===== src/rtl/sevenseg_scanner.sv =====
// sevenseg_scanner: time-multiplexed driver for an 8-digit common-anode
// seven-segment display with per-frame snapshot of segment data and
// brightness, 16-step PWM per digit slot and a start-of-frame strobe.
module sevenseg_scanner #(
    parameter int unsigned SUB_SLOT_CYCLES = 6250
) (
    input  logic        clock,
    input  logic        reset_n,
    input  logic [63:0] sevenseg_data,
    input  logic [31:0] display_control,
    output logic [7:0]  anode_n,
    output logic [7:0]  cathode_n,
    output logic        frame_tick
);

    localparam int unsigned PW = (SUB_SLOT_CYCLES > 1) ? $clog2(SUB_SLOT_CYCLES) : 1;
    localparam logic [PW-1:0] PRESCALE_LAST = PW'(SUB_SLOT_CYCLES - 1);

    logic [PW-1:0] prescale;
    logic [3:0]    sub;
    logic [2:0]    digit;
    logic [63:0]   data_snap;
    logic [3:0]    bright_snap;

    logic          prescale_wrap;
    logic          sub_wrap;
    logic          frame_end;
    logic          lit;
    logic [7:0]    anode_next;
    logic [7:0]    cathode_next;

    // Control bits this block does not interpret.
    logic          unused_ctrl;
    assign unused_ctrl = ^{display_control[31:8], display_control[3:1]};

    // Wrap detection, PWM lit decision and next anode/cathode pattern.
    always_comb begin
        prescale_wrap = (prescale == PRESCALE_LAST);
        sub_wrap      = prescale_wrap && (sub == 4'd15);
        frame_end     = sub_wrap && (digit == 3'd7);
        lit           = display_control[0] && (sub <= bright_snap);
        anode_next    = '1;
        cathode_next  = '1;
        if (lit) begin
            anode_next   = ~(8'h01 << digit);
            cathode_next = ~data_snap[{digit, 3'b000} +: 8];
        end
    end

    // Free-running prescale -> sub-slot -> digit counter chain.
    always_ff @(posedge clock) begin
        if (!reset_n) begin
            prescale <= '0;
            sub      <= '0;
            digit    <= '0;
        end else begin
            prescale <= prescale_wrap ? '0 : prescale + 1'b1;
            if (prescale_wrap) begin
                sub <= sub + 4'd1;
                if (sub_wrap) begin
                    digit <= digit + 3'd1;
                end
            end
        end
    end

    // Capture segment data and brightness once per frame so no digit tears.
    always_ff @(posedge clock) begin
        if (!reset_n) begin
            data_snap   <= '0;
            bright_snap <= '0;
            frame_tick  <= 1'b0;
        end else begin
            frame_tick <= frame_end;
            if (frame_end) begin
                data_snap   <= sevenseg_data;
                bright_snap <= display_control[7:4];
            end
        end
    end

    // Registered display drive; anode and cathode always move together.
    always_ff @(posedge clock) begin
        if (!reset_n) begin
            anode_n   <= '1;
            cathode_n <= '1;
        end else begin
            anode_n   <= anode_next;
            cathode_n <= cathode_next;
        end
    end

endmodule


===== config.mk =====
export PLATFORM = ihp-sg13g2
export DESIGN_NAME = sevenseg_scanner
export DESIGN_NICKNAME = d
export VERILOG_FILES = /design/src/rtl/sevenseg_scanner.sv
export SDC_FILE = /design/constraint.sdc
export NUM_CORES = 1
export LEC_CHECK = 0
export ABC_AREA = 1
export ABC_CLOCK_PERIOD_IN_PS = 1200
export BUFFER_PORTS_ARGS = -buffer_cell sg13g2_buf_1
export CORE_MARGIN = 22
export CORE_UTILIZATION = 40
export CTS_CLUSTER_DIAMETER = 120
export CTS_CLUSTER_SIZE = 7
export DETAILED_ROUTE_END_ITERATION = 6
export PLACE_DENSITY = 0.68
export SLEW_MARGIN = 20
export SYNTH_ARGS = -nofsm -noshare
export SYNTH_HDL_FRONTEND = slang
export SYNTH_SLANG_ARGS = --single-unit

===== constraint.sdc =====
create_clock -name clock -period 1.2 [get_ports clock]
set_input_delay 0.12 -clock clock [delete_from_list [all_inputs] [get_ports clock]]
set_output_delay 0.12 -clock clock [all_outputs]
set_load 0.05 [all_outputs]

== Word-level counts from Yosys, hierarchy flattened ==
Index checks and enable logic that the tools add are counted.

* Register bits: 105
* Bits of input ports: 98
* Output and inout bits: 17
* Logic and storage cells: 26

* Add/sub/neg operators: 3
* Order comparisons: 1
* Equality and inequality tests: 3
* Shift-type cells: 2
* Bitwise logic cells: 3
* Reduce and logical (&&, ||, !) cells: 6

{| class="wikitable"
|+ Operator list
! cell !! count
|-
| $shiftx A64 B7 Y8 || 1
|-
| $not A8 Y8 || 2
|-
| $add A13 B1 Y13 const B || 1
|-
| $eq A13 B13 Y1 const B || 1
|-
| $shl A1 B3 Y8 const A || 1
|-
| $add A4 B1 Y4 const B || 1
|-
| $eq A4 B4 Y1 const B || 1
|-
| $le A4 B4 Y1 || 1
|-
| $reduce_and A2 Y1 || 2
|-
| $add A3 B1 Y3 const B || 1
|-
| $eq A3 B3 Y1 const B || 1
|-
| $logic_and A1 B1 Y1 || 3
|-
| $reduce_or A2 Y1 || 1
|-
| $not A1 Y1 || 1
|}

== Logic depth before layout (Yosys ltp) ==
Gate-level depths: netlist (run 1).

* Depth in word-level cells: 3
* Depth in mapped cells: 12
* Depth with buffers taken out: 9

== Worst setup path before layout (run 1) ==
Ideal clock, no wire load.

* Path type: flip-flop to flip-flop
* Start: reg prescale[5]
* End: reg data_snap[43]
* Library setup time: 0.126 ns
* Arrival time: 1.088 ns
* Required time: 1.074 ns
* Setup slack: -0.014 ns
* Stages on the path, launching flop included: 13
* Buffers on the path: 3
* Period minus slack after synthesis: 1.214 ns
* Path through: dfrbpq_1 > nand2_2 > inv_1 > nand3_1 > nor4_2 > nand2_2 > inv_4 > nand2_2 > buf_4 > buf_8 > buf_8 > nand2_1 > a21oi_1

* Cells in the longest elaborated chain, start to end: 3

{| class="wikitable"
|+ RTL lines
! what !! RTL line !! RTL
|-
| from (decl) || 19 || <nowiki>logic [PW-1:0] prescale;</nowiki>
|-
| from (signal assigned) || 57 || <nowiki>prescale <= prescale_wrap ? '0 : prescale + 1'b1;</nowiki>
|-
| $eq A13 B13 Y1 || 38 || <nowiki>prescale_wrap = (prescale == PRESCALE_LAST);</nowiki>
|-
| $logic_and A1 B1 Y1 || 39 || <nowiki>sub_wrap = prescale_wrap && (sub == 4'd15);</nowiki>
|-
| $logic_and A1 B1 Y1 || 40 || <nowiki>frame_end = sub_wrap && (digit == 3'd7);</nowiki>
|-
| to (signal assigned) || 76 || <nowiki>data_snap <= sevenseg_data;</nowiki>
|-
| to (decl) || 22 || <nowiki>logic [63:0] data_snap;</nowiki>
|}

No other way between the ends.
A chain may end at the register's enable or synchronous reset.

== Worst setup path after layout (run 1) ==
* Start: reg prescale[0]
* End: reg data_snap[55]

Same word-level chain as after synthesis.

==> results.md, run 1 <==
* Status: finished, violations left
* Failing checks: max-fanout violations, negative setup slack
* Area of the multi-input gates at 3590 um2
* Crit-path leading delay family: simple AND/OR/NAND/NOR gates
* Yosys warning count at 1
* Worst reg-to-reg path cell count at 9
* Final Net Count at 938
* Crit Path Category: register to register
* Grt total ovfl at 0
* Clk_skew at 0.00227 ns
* Fin crit share at 106%
* Clk slew on worst S/H paths at 0.03 ns
* Worst rel slew slack at 90.6%
* Die W at 193 um
* GRT Overall Usage at 7.28%
* Vias at 4591
* Clock Sinks at 105
* Vias per cell at 5.43
* Final Non-Filler Cells at 845
* Ant. Diodes at 0
* Bufs on Longest Clock Path at 2
* H-Tree Depth at 4
* Cells after Synth at 539
* Sequential share of the synthesized area at 57.8%
* Crit-path slowest cell: nor4_2
* Number of core rows at 39
* Vias in the first global route at 4775
* Largest net degree at the start of global routing at 17
* Post-route ant nets at 0
* Num ports at 115
* Crit path DAT at 1.44 ns
* Worst-path cell chain: nand2b_1, nor4_2, nand2_2, inv_4, nand2_2, buf_8, buf_8, nand2_1, a21oi_2
* Placed cell count at 783
* Sequential cell area at 5150 um2
* Distinct cells, synth at 25
* DRT Pass-1 Iters at 5
* Total stage count of the critical path at 9
* PD cells at 620 nW/um2
* Hold Path Depth at 3
* CTS tree: built
* Antenna violations before repair at 0
* Port bufs at 87
* Max-Cap Viols at 0
* Layout fillers at 1160
* Worst setup SP type: register
* Syn Area/Cell at 16.5 um2
* Worst Path Required at 1.37 ns
* Least-Margin Pin Slew at 0.235 ns
* Fin util at 58.2%
* CP max FO at 8
* # setup viols final at 64
* Tapcells at 0
* Setup WS post-layout at -0.0690 ns
* Peak Freq at 788 MHz
* DRC violations left at 0
* RSZ-0062 raised after global routing: true
* Core area at 21900 um2
* CP endpoint kind: register
* Cell area after layout at 12800 um2
* WHS at 0.00581 ns
* First DRT Iteration DRCs at 224
* CP max stage delay at 0.21 ns
* Peak VDD IR at 0.00884 V
* Post-Syn Area at 8900 um2
* Hold Crit Class: primary input to register
* Num CTS Buffers at 17
* Final WL at 20200 um
* Share of cells above drive strength 1 at 18.2%
* Fin crit period at 1.27 ns
* Leakage at 651 nW
* Gp weighted congestion at 0.515
* Final hold vios at 0
* Detailed Place HPWL at 15400 um
* Final Max Slew Viols at 0
* Drt wl/cell at 23.9 um
* Setup TNS at -3.08 ns
* First-pass GRT wire length at 30700 um
* Area of the die at 37300 um2
* Placed cell area at 10800 um2
* Synthesis-stage register bit count at 105
* Root buffer selected by CTS: buf_8
* Initial core utilization at 40.6%
* CP Buf/Inv Count at 3
* Worst-Skew Late Latency at 0.30 ns
* Die height at 193 um
* P&R area growth vs syn at 43.6%
* Pins over their fanout limit at 1
==> registers in the layout, summed over array words and instances, names as in the netlist <==
name         count
sub              4
prescale        13
anode_n          8
cathode_n        8
digit            3
data_snap       64
bright_snap      4
frame_tick       1
==> cell usage after synthesis, drive strengths merged <==
cell      n  area (um2)
a21oi    79         717
a221oi    3        43.5
a22oi    24         260
and2      3        27.2
buf      43         392
dfrbpq  105        5140
inv      24         136
nand2    96         708
nand2b    2        18.1
nand3   103         934
nand4     4        43.5
nor2     25         181
nor2b     3        27.2
nor3     17         169
nor4      2        32.7
o21ai     3        27.2
tiehi     1        7.26
xnor2     2        29.0
==> what timing repair did <==
action,CTS,global route
endpoints found under the setup margin,67,82
hold buffers,22,2
setup buffers,8,6
hold endpoints to repair,22,2
pin swaps,9,26
resized for setup,33,84
==> power by group <==
| part | switching (mW) | total (mW) | internal (mW) |
|---|---|---|---|
| registers | 0.00298 | 4.67 | 4.67 |
| logic | 0.121 | 0.219 | 0.0974 |
| clock network | 1.01 | 3.03 | 2.01 |
| total | 1.14 | 7.92 | 6.78 |
==> worst reg2reg max path, delay by kind of cell, from the launching register on <==
kind,cells,stage delay (ns)
simple gates,5,0.59
buf+inv,3,0.30
flops,1,0.20
compound gates,1,0.05
==> final timing paths <==
check,from,endpoint,slack (ns)
setup / recovery,prescale[0],data_snap[55],-0.07
hold / removal,sevenseg_data[25],data_snap[25],0.006
setup reg to reg,prescale[0],data_snap[55],-0.07
hold reg to reg,data_snap[44],data_snap[44],0.30
==> metrics by stage <==
| stage | setup WS (ns) | total power [mW] |
|---|---|---|
| floorplan | 0.00405 | 4.79 |
| CTS | -0.0558 | 7.94 |
| global placement | -0.0278 | 4.86 |
| global route | -0.143 | 8.10 |
| detailed placement | -0.0681 | 4.86 |
| finish | -0.0690 | 7.92 |
==> logic make-up after synthesis <==
logic type | share of synthesized area, %
AO/OA/AOI/OAI | 11.8
buffers and inverters | 5.93
XOR/XNOR | 0.326
other | 0.0816
flip-flops | 57.8
AND/OR/NAND/NOR | 24.1
==> cells in the final DEF (no fill, tap or decap) <==
| cell type | count |
|---|---|
| buf_1 | 156 |
| tiehi | 105 |
| nand3_1 | 103 |
| dfrbpq_1 | 102 |
| nand2_2 | 49 |
| a21oi_1 | 49 |
| nand2_1 | 47 |
| a21oi_2 | 30 |
| inv_1 | 26 |
| a22oi_1 | 24 |
| dlygate4sd3_1 | 24 |
| nor2_1 | 23 |
| buf_16 | 21 |
| buf_8 | 18 |
| buf_2 | 15 |
| nor3_1 | 13 |
| inv_2 | 4 |
| nor3_2 | 4 |
| nand4_1 | 4 |
| buf_4 | 4 |
| and2_1 | 3 |
| o21ai_1 | 3 |
| a221oi_1 | 3 |
| dfrbpq_2 | 3 |
| nand2b_1 | 2 |
| nor4_2 | 2 |
| nor2_2 | 2 |
| xnor2_1 | 2 |
| nor2b_1 | 2 |
| inv_4 | 1 |
| nor2b_2 | 1 |
==> cell type report <==
type	instances	share of cell area, %
clock inverter	7	0.298
tie	105	5.97
inverter	24	1.12
clock buffer	17	5.87
multi-input combinational	366	28.1
timing repair buffer	221	18.4
sequential	105	40.3
==> per-layer routing <==
layer	track usage (%)	vias to the layer above	wire (um)
Metal2	19.6	2011	11500
Metal3	10.5	130	7870
Metal5	0	-	0
Metal4	0.0976	0	818
Metal1	-	2450	-
No activity file was read; power rests on OpenSTA's default activity.
==> inputs of run 2 (changes only) <==
--- a/config.mk
+++ b/config.mk
@@ -9,11 +9,12 @@
 export ABC_CLOCK_PERIOD_IN_PS = 1200
 export BUFFER_PORTS_ARGS = -buffer_cell sg13g2_buf_1
 export CORE_MARGIN = 22
-export CORE_UTILIZATION = 40
+export CORE_UTILIZATION = 45
 export CTS_CLUSTER_DIAMETER = 120
 export CTS_CLUSTER_SIZE = 7
 export DETAILED_ROUTE_END_ITERATION = 6
-export PLACE_DENSITY = 0.68
+export HOLD_SLACK_MARGIN = 0.08
+export PLACE_DENSITY = 0.75
 export SLEW_MARGIN = 20
 export SYNTH_ARGS = -nofsm -noshare
 export SYNTH_HDL_FRONTEND = slang
==> results.md, run 2 (same netlist as run 1, synthesis figures left out) <==
* Crit path DAT at 1.54 ns
* Num CTS Buffers at 17
* P&R area growth vs syn at 52.9%
* Fin crit share at 114%
* Worst reg-to-reg path cell count at 11
* CP max FO at 7
* Setup TNS at -9.15 ns
* Vias in the first global route at 4873
* Clk slew on worst S/H paths at 0.03 ns
* Share of cells above drive strength 1 at 19.1%
* Crit Path Category: register to register
* Hold Crit Class: primary input to register
* Initial core utilization at 45.4%
* Flop pwr share at 58.1%
* Max-Cap Viols at 0
* Die W at 185 um
* First DRT Iteration DRCs at 337
* DRT Pass-1 Iters at 4
* Peak Freq at 728 MHz
* DRC violations left at 0
* Final WL at 23200 um
* CTS tree: built
* Worst-Skew Late Latency at 0.30 ns
* Commonest cells after routing, fill and taps aside: buf_1, tiehi, nand3_1
* RSZ-0062 raised after global routing: true
* Num ports at 115
* Clk pwr share at 37.9%
* Vias at 5076
* Wire length on Metal4 at 1840 um
* Post-route ant nets at 0
* Leakage at 486 nW
* Grt total ovfl at 0
* Antenna violations before repair at 0
* Largest regs: data_snap x64, prescale x13
* Wire length on Metal3 at 8650 um
* Area of the die at 34100 um2
* Placed cell area at 10900 um2
* Sequential cell area at 5150 um2
* Final Max Slew Viols at 0
* WHS at 0.138 ns
* Number of core rows at 37
* Die height at 185 um
* Core area at 19600 um2
* Peak VDD IR at 0.0171 V
* Combinational power share at 4.0%
* Root buffer selected by CTS: buf_8
* Leading cell type in the layout, fill and taps excluded: buf_1
* WL Metal2 at 12600 um
* Fin util at 69.4%
* Drt wl/cell at 26.0 um
* GRT Overall Usage at 8.66%
* Clk_skew at 0.00889 ns
* Port bufs at 87
* Sw Ratio at 14.7%
* Largest register FFs at 64
* # setup viols final at 72
* PD cells at 591 nW/um2
* Hold Path Depth at 3
* Final hold vios at 0
* Bufs on Longest Clock Path at 2
* Least-Margin Pin Slew at 0.274 ns
* Final Net Count at 985
* Switching Power at 1.18 mW
* Cell area after layout at 13600 um2
* Gp weighted congestion at 0.521
* Detailed Place HPWL at 15500 um
* P_int at 6.86 mW
* CP endpoint kind: register
* Status: finished, violations left
* Vias per cell at 5.69
* Failing checks: max-fanout violations, negative setup slack
* Clock Sinks at 105
* Fin crit period at 1.37 ns
* Layout fillers at 852
* First-pass GRT wire length at 33200 um
* Worst Path Required at 1.37 ns
* Pins over their fanout limit at 1
* Worst setup SP type: register
* Setup WS post-layout at -0.174 ns
* Worst rel slew slack at 89.1%
* H-Tree Depth at 4
* Area of the multi-input gates at 3630 um2
* Largest net degree at the start of global routing at 17
* Tapcells at 0
* Ant. Diodes at 0
* Biggest register: data_snap
run 2: cell count changes in the layout (fill, tap and decap cells not counted), sizes merged:
cell and change:
buf +3, dlygate4sd3 +44
run 2: final cells by class:
type	instances	share of cell area, %
multi-input cells	366	26.7
repair buffers	268	23.0
tie cells	105	5.60
clock buffers	17	5.51
clock inverters	7	0.280
flip-flops and latches	105	37.9
inverters	24	1.04
run 2: final timing paths:
path | startpoint | end | slack (ns)
max | prescale[6] | data_snap[6] | -0.17
min | reset_n | digit[2] | 0.14
max reg2reg | prescale[6] | data_snap[6] | -0.17
min reg2reg | data_snap[32] | data_snap[32] | 0.30
run 2: per-layer routing:
layer	part of all wire, %	vias to the layer above	global-route usage (%)
Metal1	-	2540	-
Metal2	54	2276	23.1
Metal3	37	247	12.3
Metal4	8.0	13	0.668
Metal5	0.36	-	0
run 2: stage by stage:
stage / worst slack, ns / power (mW) / cells
floorplan: 0.00405 / 4.79 / 643
global route: -0.231 / 8.23 / 892
global placement: 0.0225 / 4.86 / 778
CTS: -0.0267 / 8.03 / 877
detailed placement: -0.0272 / 4.87 / 778
finish: -0.174 / 8.04 / 892
run 2: critical path, stage by stage, from the launching register on:
cell,delay [ns]
dfrbpq_2,0.19
nand2_2,0.06
inv_2,0.04
nand3_1,0.10
nor4_2,0.20
nand2_2,0.13
inv_4,0.06
nand2_2,0.12
buf_8,0.13
buf_16,0.08
nand2_2,0.04
a21oi_2,0.07
run 2: repair_timing:
action	4_1_cts	5_1_grt
setup buffers	7	16
hold buffers	68	0
endpoints found under the hold margin	68	0
gates resized for setup	8	120
pin swaps	7	32
endpoints found under the setup margin	40	85
run 2: power by group through the flow:
stage                     logic (mW)  registers, mW  clock network (mW)
after global placement         0.148           4.72                   0
after CTS                      0.286           4.67                3.07
final                          0.319           4.68                3.05
after detailed placement       0.152           4.72                   0
after global routing           0.345           4.67                3.21
after floorplan               0.0671           4.72                   0
==> inputs of run 3 (changes only) <==
--- a/config.mk
+++ b/config.mk
@@ -9,12 +9,12 @@
 export ABC_CLOCK_PERIOD_IN_PS = 1200
 export BUFFER_PORTS_ARGS = -buffer_cell sg13g2_buf_1
 export CORE_MARGIN = 22
-export CORE_UTILIZATION = 45
+export CORE_UTILIZATION = 40
 export CTS_CLUSTER_DIAMETER = 120
 export CTS_CLUSTER_SIZE = 7
 export DETAILED_ROUTE_END_ITERATION = 6
 export HOLD_SLACK_MARGIN = 0.08
-export PLACE_DENSITY = 0.75
+export PLACE_DENSITY = 0.68
 export SLEW_MARGIN = 20
 export SYNTH_ARGS = -nofsm -noshare
 export SYNTH_HDL_FRONTEND = slang
==> results.md, run 3 (same netlist as run 1, synthesis figures left out) <==
* CP endpoint kind: register
* Area of the multi-input gates at 3480 um2
* Worst Path Required at 1.37 ns
* Final hold vios at 0
* WHS at 0.116 ns
* Peak VDD IR at 0.0153 V
* Die height at 193 um
* Worst rel slew slack at 89.2%
* Gp weighted congestion at 0.515
* Grt peak-use layer: Metal2
* Root buffer selected by CTS: buf_8
* Leakage at 637 nW
* DRC violations left at 0
* Die W at 193 um
* CTS tree: built
* # setup viols final at 65
* Peak Freq at 782 MHz
* Max-Cap Viols at 0
* Final Max Slew Viols at 0
* DRT Pass-1 Iters at 4
* Worst-path cell chain: nand2b_1, nor4_2, nand2_2, inv_4, buf_1, nand3_1, a21oi_2
* Final Net Count at 983
* Total power draw at 8.01 mW
* Clk_skew at 0.00287 ns
* Vias per cell at 5.41
* Tapcells at 0
* Status: finished, violations left
* Largest net degree at the start of global routing at 17
* Least-Margin Pin Slew at 0.271 ns
* First-pass GRT wire length at 32100 um
* CP max FO at 8
* GRT Metal2 Usage at 21.1%
* PD cells at 599 nW/um2
* Vias at 4811
* RSZ-0062 raised after global routing: true
* Num ports at 115
* Critical Path Start: prescale[0]
* R2r startpoint: prescale[0]
* Fin util at 60.9%
* GRT Overall Usage at 7.63%
* Clk slew on worst S/H paths at 0.03 ns
* Setup slack after placement at -0.0681 ns
* Biggest register: data_snap
* Num CTS Buffers at 17
* Ant. Diodes at 0
* Grt total ovfl at 0
* Fin crit period at 1.28 ns
* Pins over their fanout limit at 1
* Vias in the first global route at 4928
* Worst setup SP type: register
* Hold Crit Class: primary input to register
* Area of the die at 37300 um2
* Sequential cell area at 5150 um2
* Min-delay src: reset_n
* Largest register FFs at 64
* Number of core rows at 39
* Crit-path slowest cell: nor4_2
* Clock Sinks at 105
* Post-route ant nets at 0
* Core area at 21900 um2
* GR Util Metal3 at 10.7%
* Leading cell type in the layout, fill and taps excluded: buf_1
* Metal4 usage at 0%
* Crit-path leading delay family: simple AND/OR/NAND/NOR gates
* Drt wl/cell at 23.8 um
* P&R area growth vs syn at 50.2%
* Port bufs at 87
* Commonest cells after routing, fill and taps aside: buf_1, tiehi, nand3_1
* CP Buf/Inv Count at 2
* Worst-Skew Late Latency at 0.30 ns
* Detailed Place HPWL at 15400 um
* Antenna violations before repair at 0
* Failing checks: max-fanout violations, negative setup slack
* First DRT Iteration DRCs at 295
* Fin crit share at 107%
* Largest regs: data_snap x64, prescale x13
* Setup TNS at -3.05 ns
* Setup WS post-layout at -0.0793 ns
* Crit path DAT at 1.45 ns
* H-Tree Depth at 4
* Crit Path Category: register to register
* CP max stage delay at 0.21 ns
* Layout fillers at 1076
* Final WL at 21200 um
* Share of cells above drive strength 1 at 14.5%
* Bufs on Longest Clock Path at 2
* Initial core utilization at 40.6%
==> run 3: tightest hold or removal path, cell delays in order <==
cell and delay [ns]:
buf_1 0.06, inv_1 0.12, nor3_2 0.07
==> run 3: where the power goes <==
part,switching [mW],total [mW],internal [mW]
Sequential,0.00298,4.67,4.67
Combinational,0.133,0.307,0.174
Clock,1.01,3.02,2.01
==> run 3: layout make-up <==
class                   instances  area share (%)
multi-input cells             366            26.1
tie cells                     105            5.70
flip-flops and latches        105            38.5
clock inverters                 7           0.285
repair buffers                266            22.7
inverters                      24            1.07
clock buffers                  17            5.61
==> run 3: repair_timing <==
action | 4_1_cts | 5_1_grt
resized for setup | 33 | 57
endpoints found under the hold margin | 68 | 0
hold buffers | 68 | 0
endpoints found under the setup margin | 67 | 82
setup buffers | 8 | 7
pin swaps | 9 | 20
==> run 3: per-layer routing <==
layer	routed length [um]	part of all wire (%)
Metal5	0	0
Metal4	948	4.5
Metal3	8060	38
Metal2	12200	57
==> run 3: worst paths after layout <==
kind	cells past startpoint	slack, ns	end
worst max-delay path	7	-0.08	data_snap[59]
worst min-delay path	3	0.12	frame_tick
worst min register to register	2	0.30	data_snap[44]
worst max register to register	7	-0.08	data_snap[59]
==> run 3: through the flow <==
| stage | instance area, um2 | cells |
|---|---|---|
| CTS | 13000 | 883 |
| global placement | 10800 | 783 |
| detailed placement | 10800 | 783 |
| finish | 13400 | 890 |
| global route | 13400 | 890 |
| floorplan | 9650 | 643 |
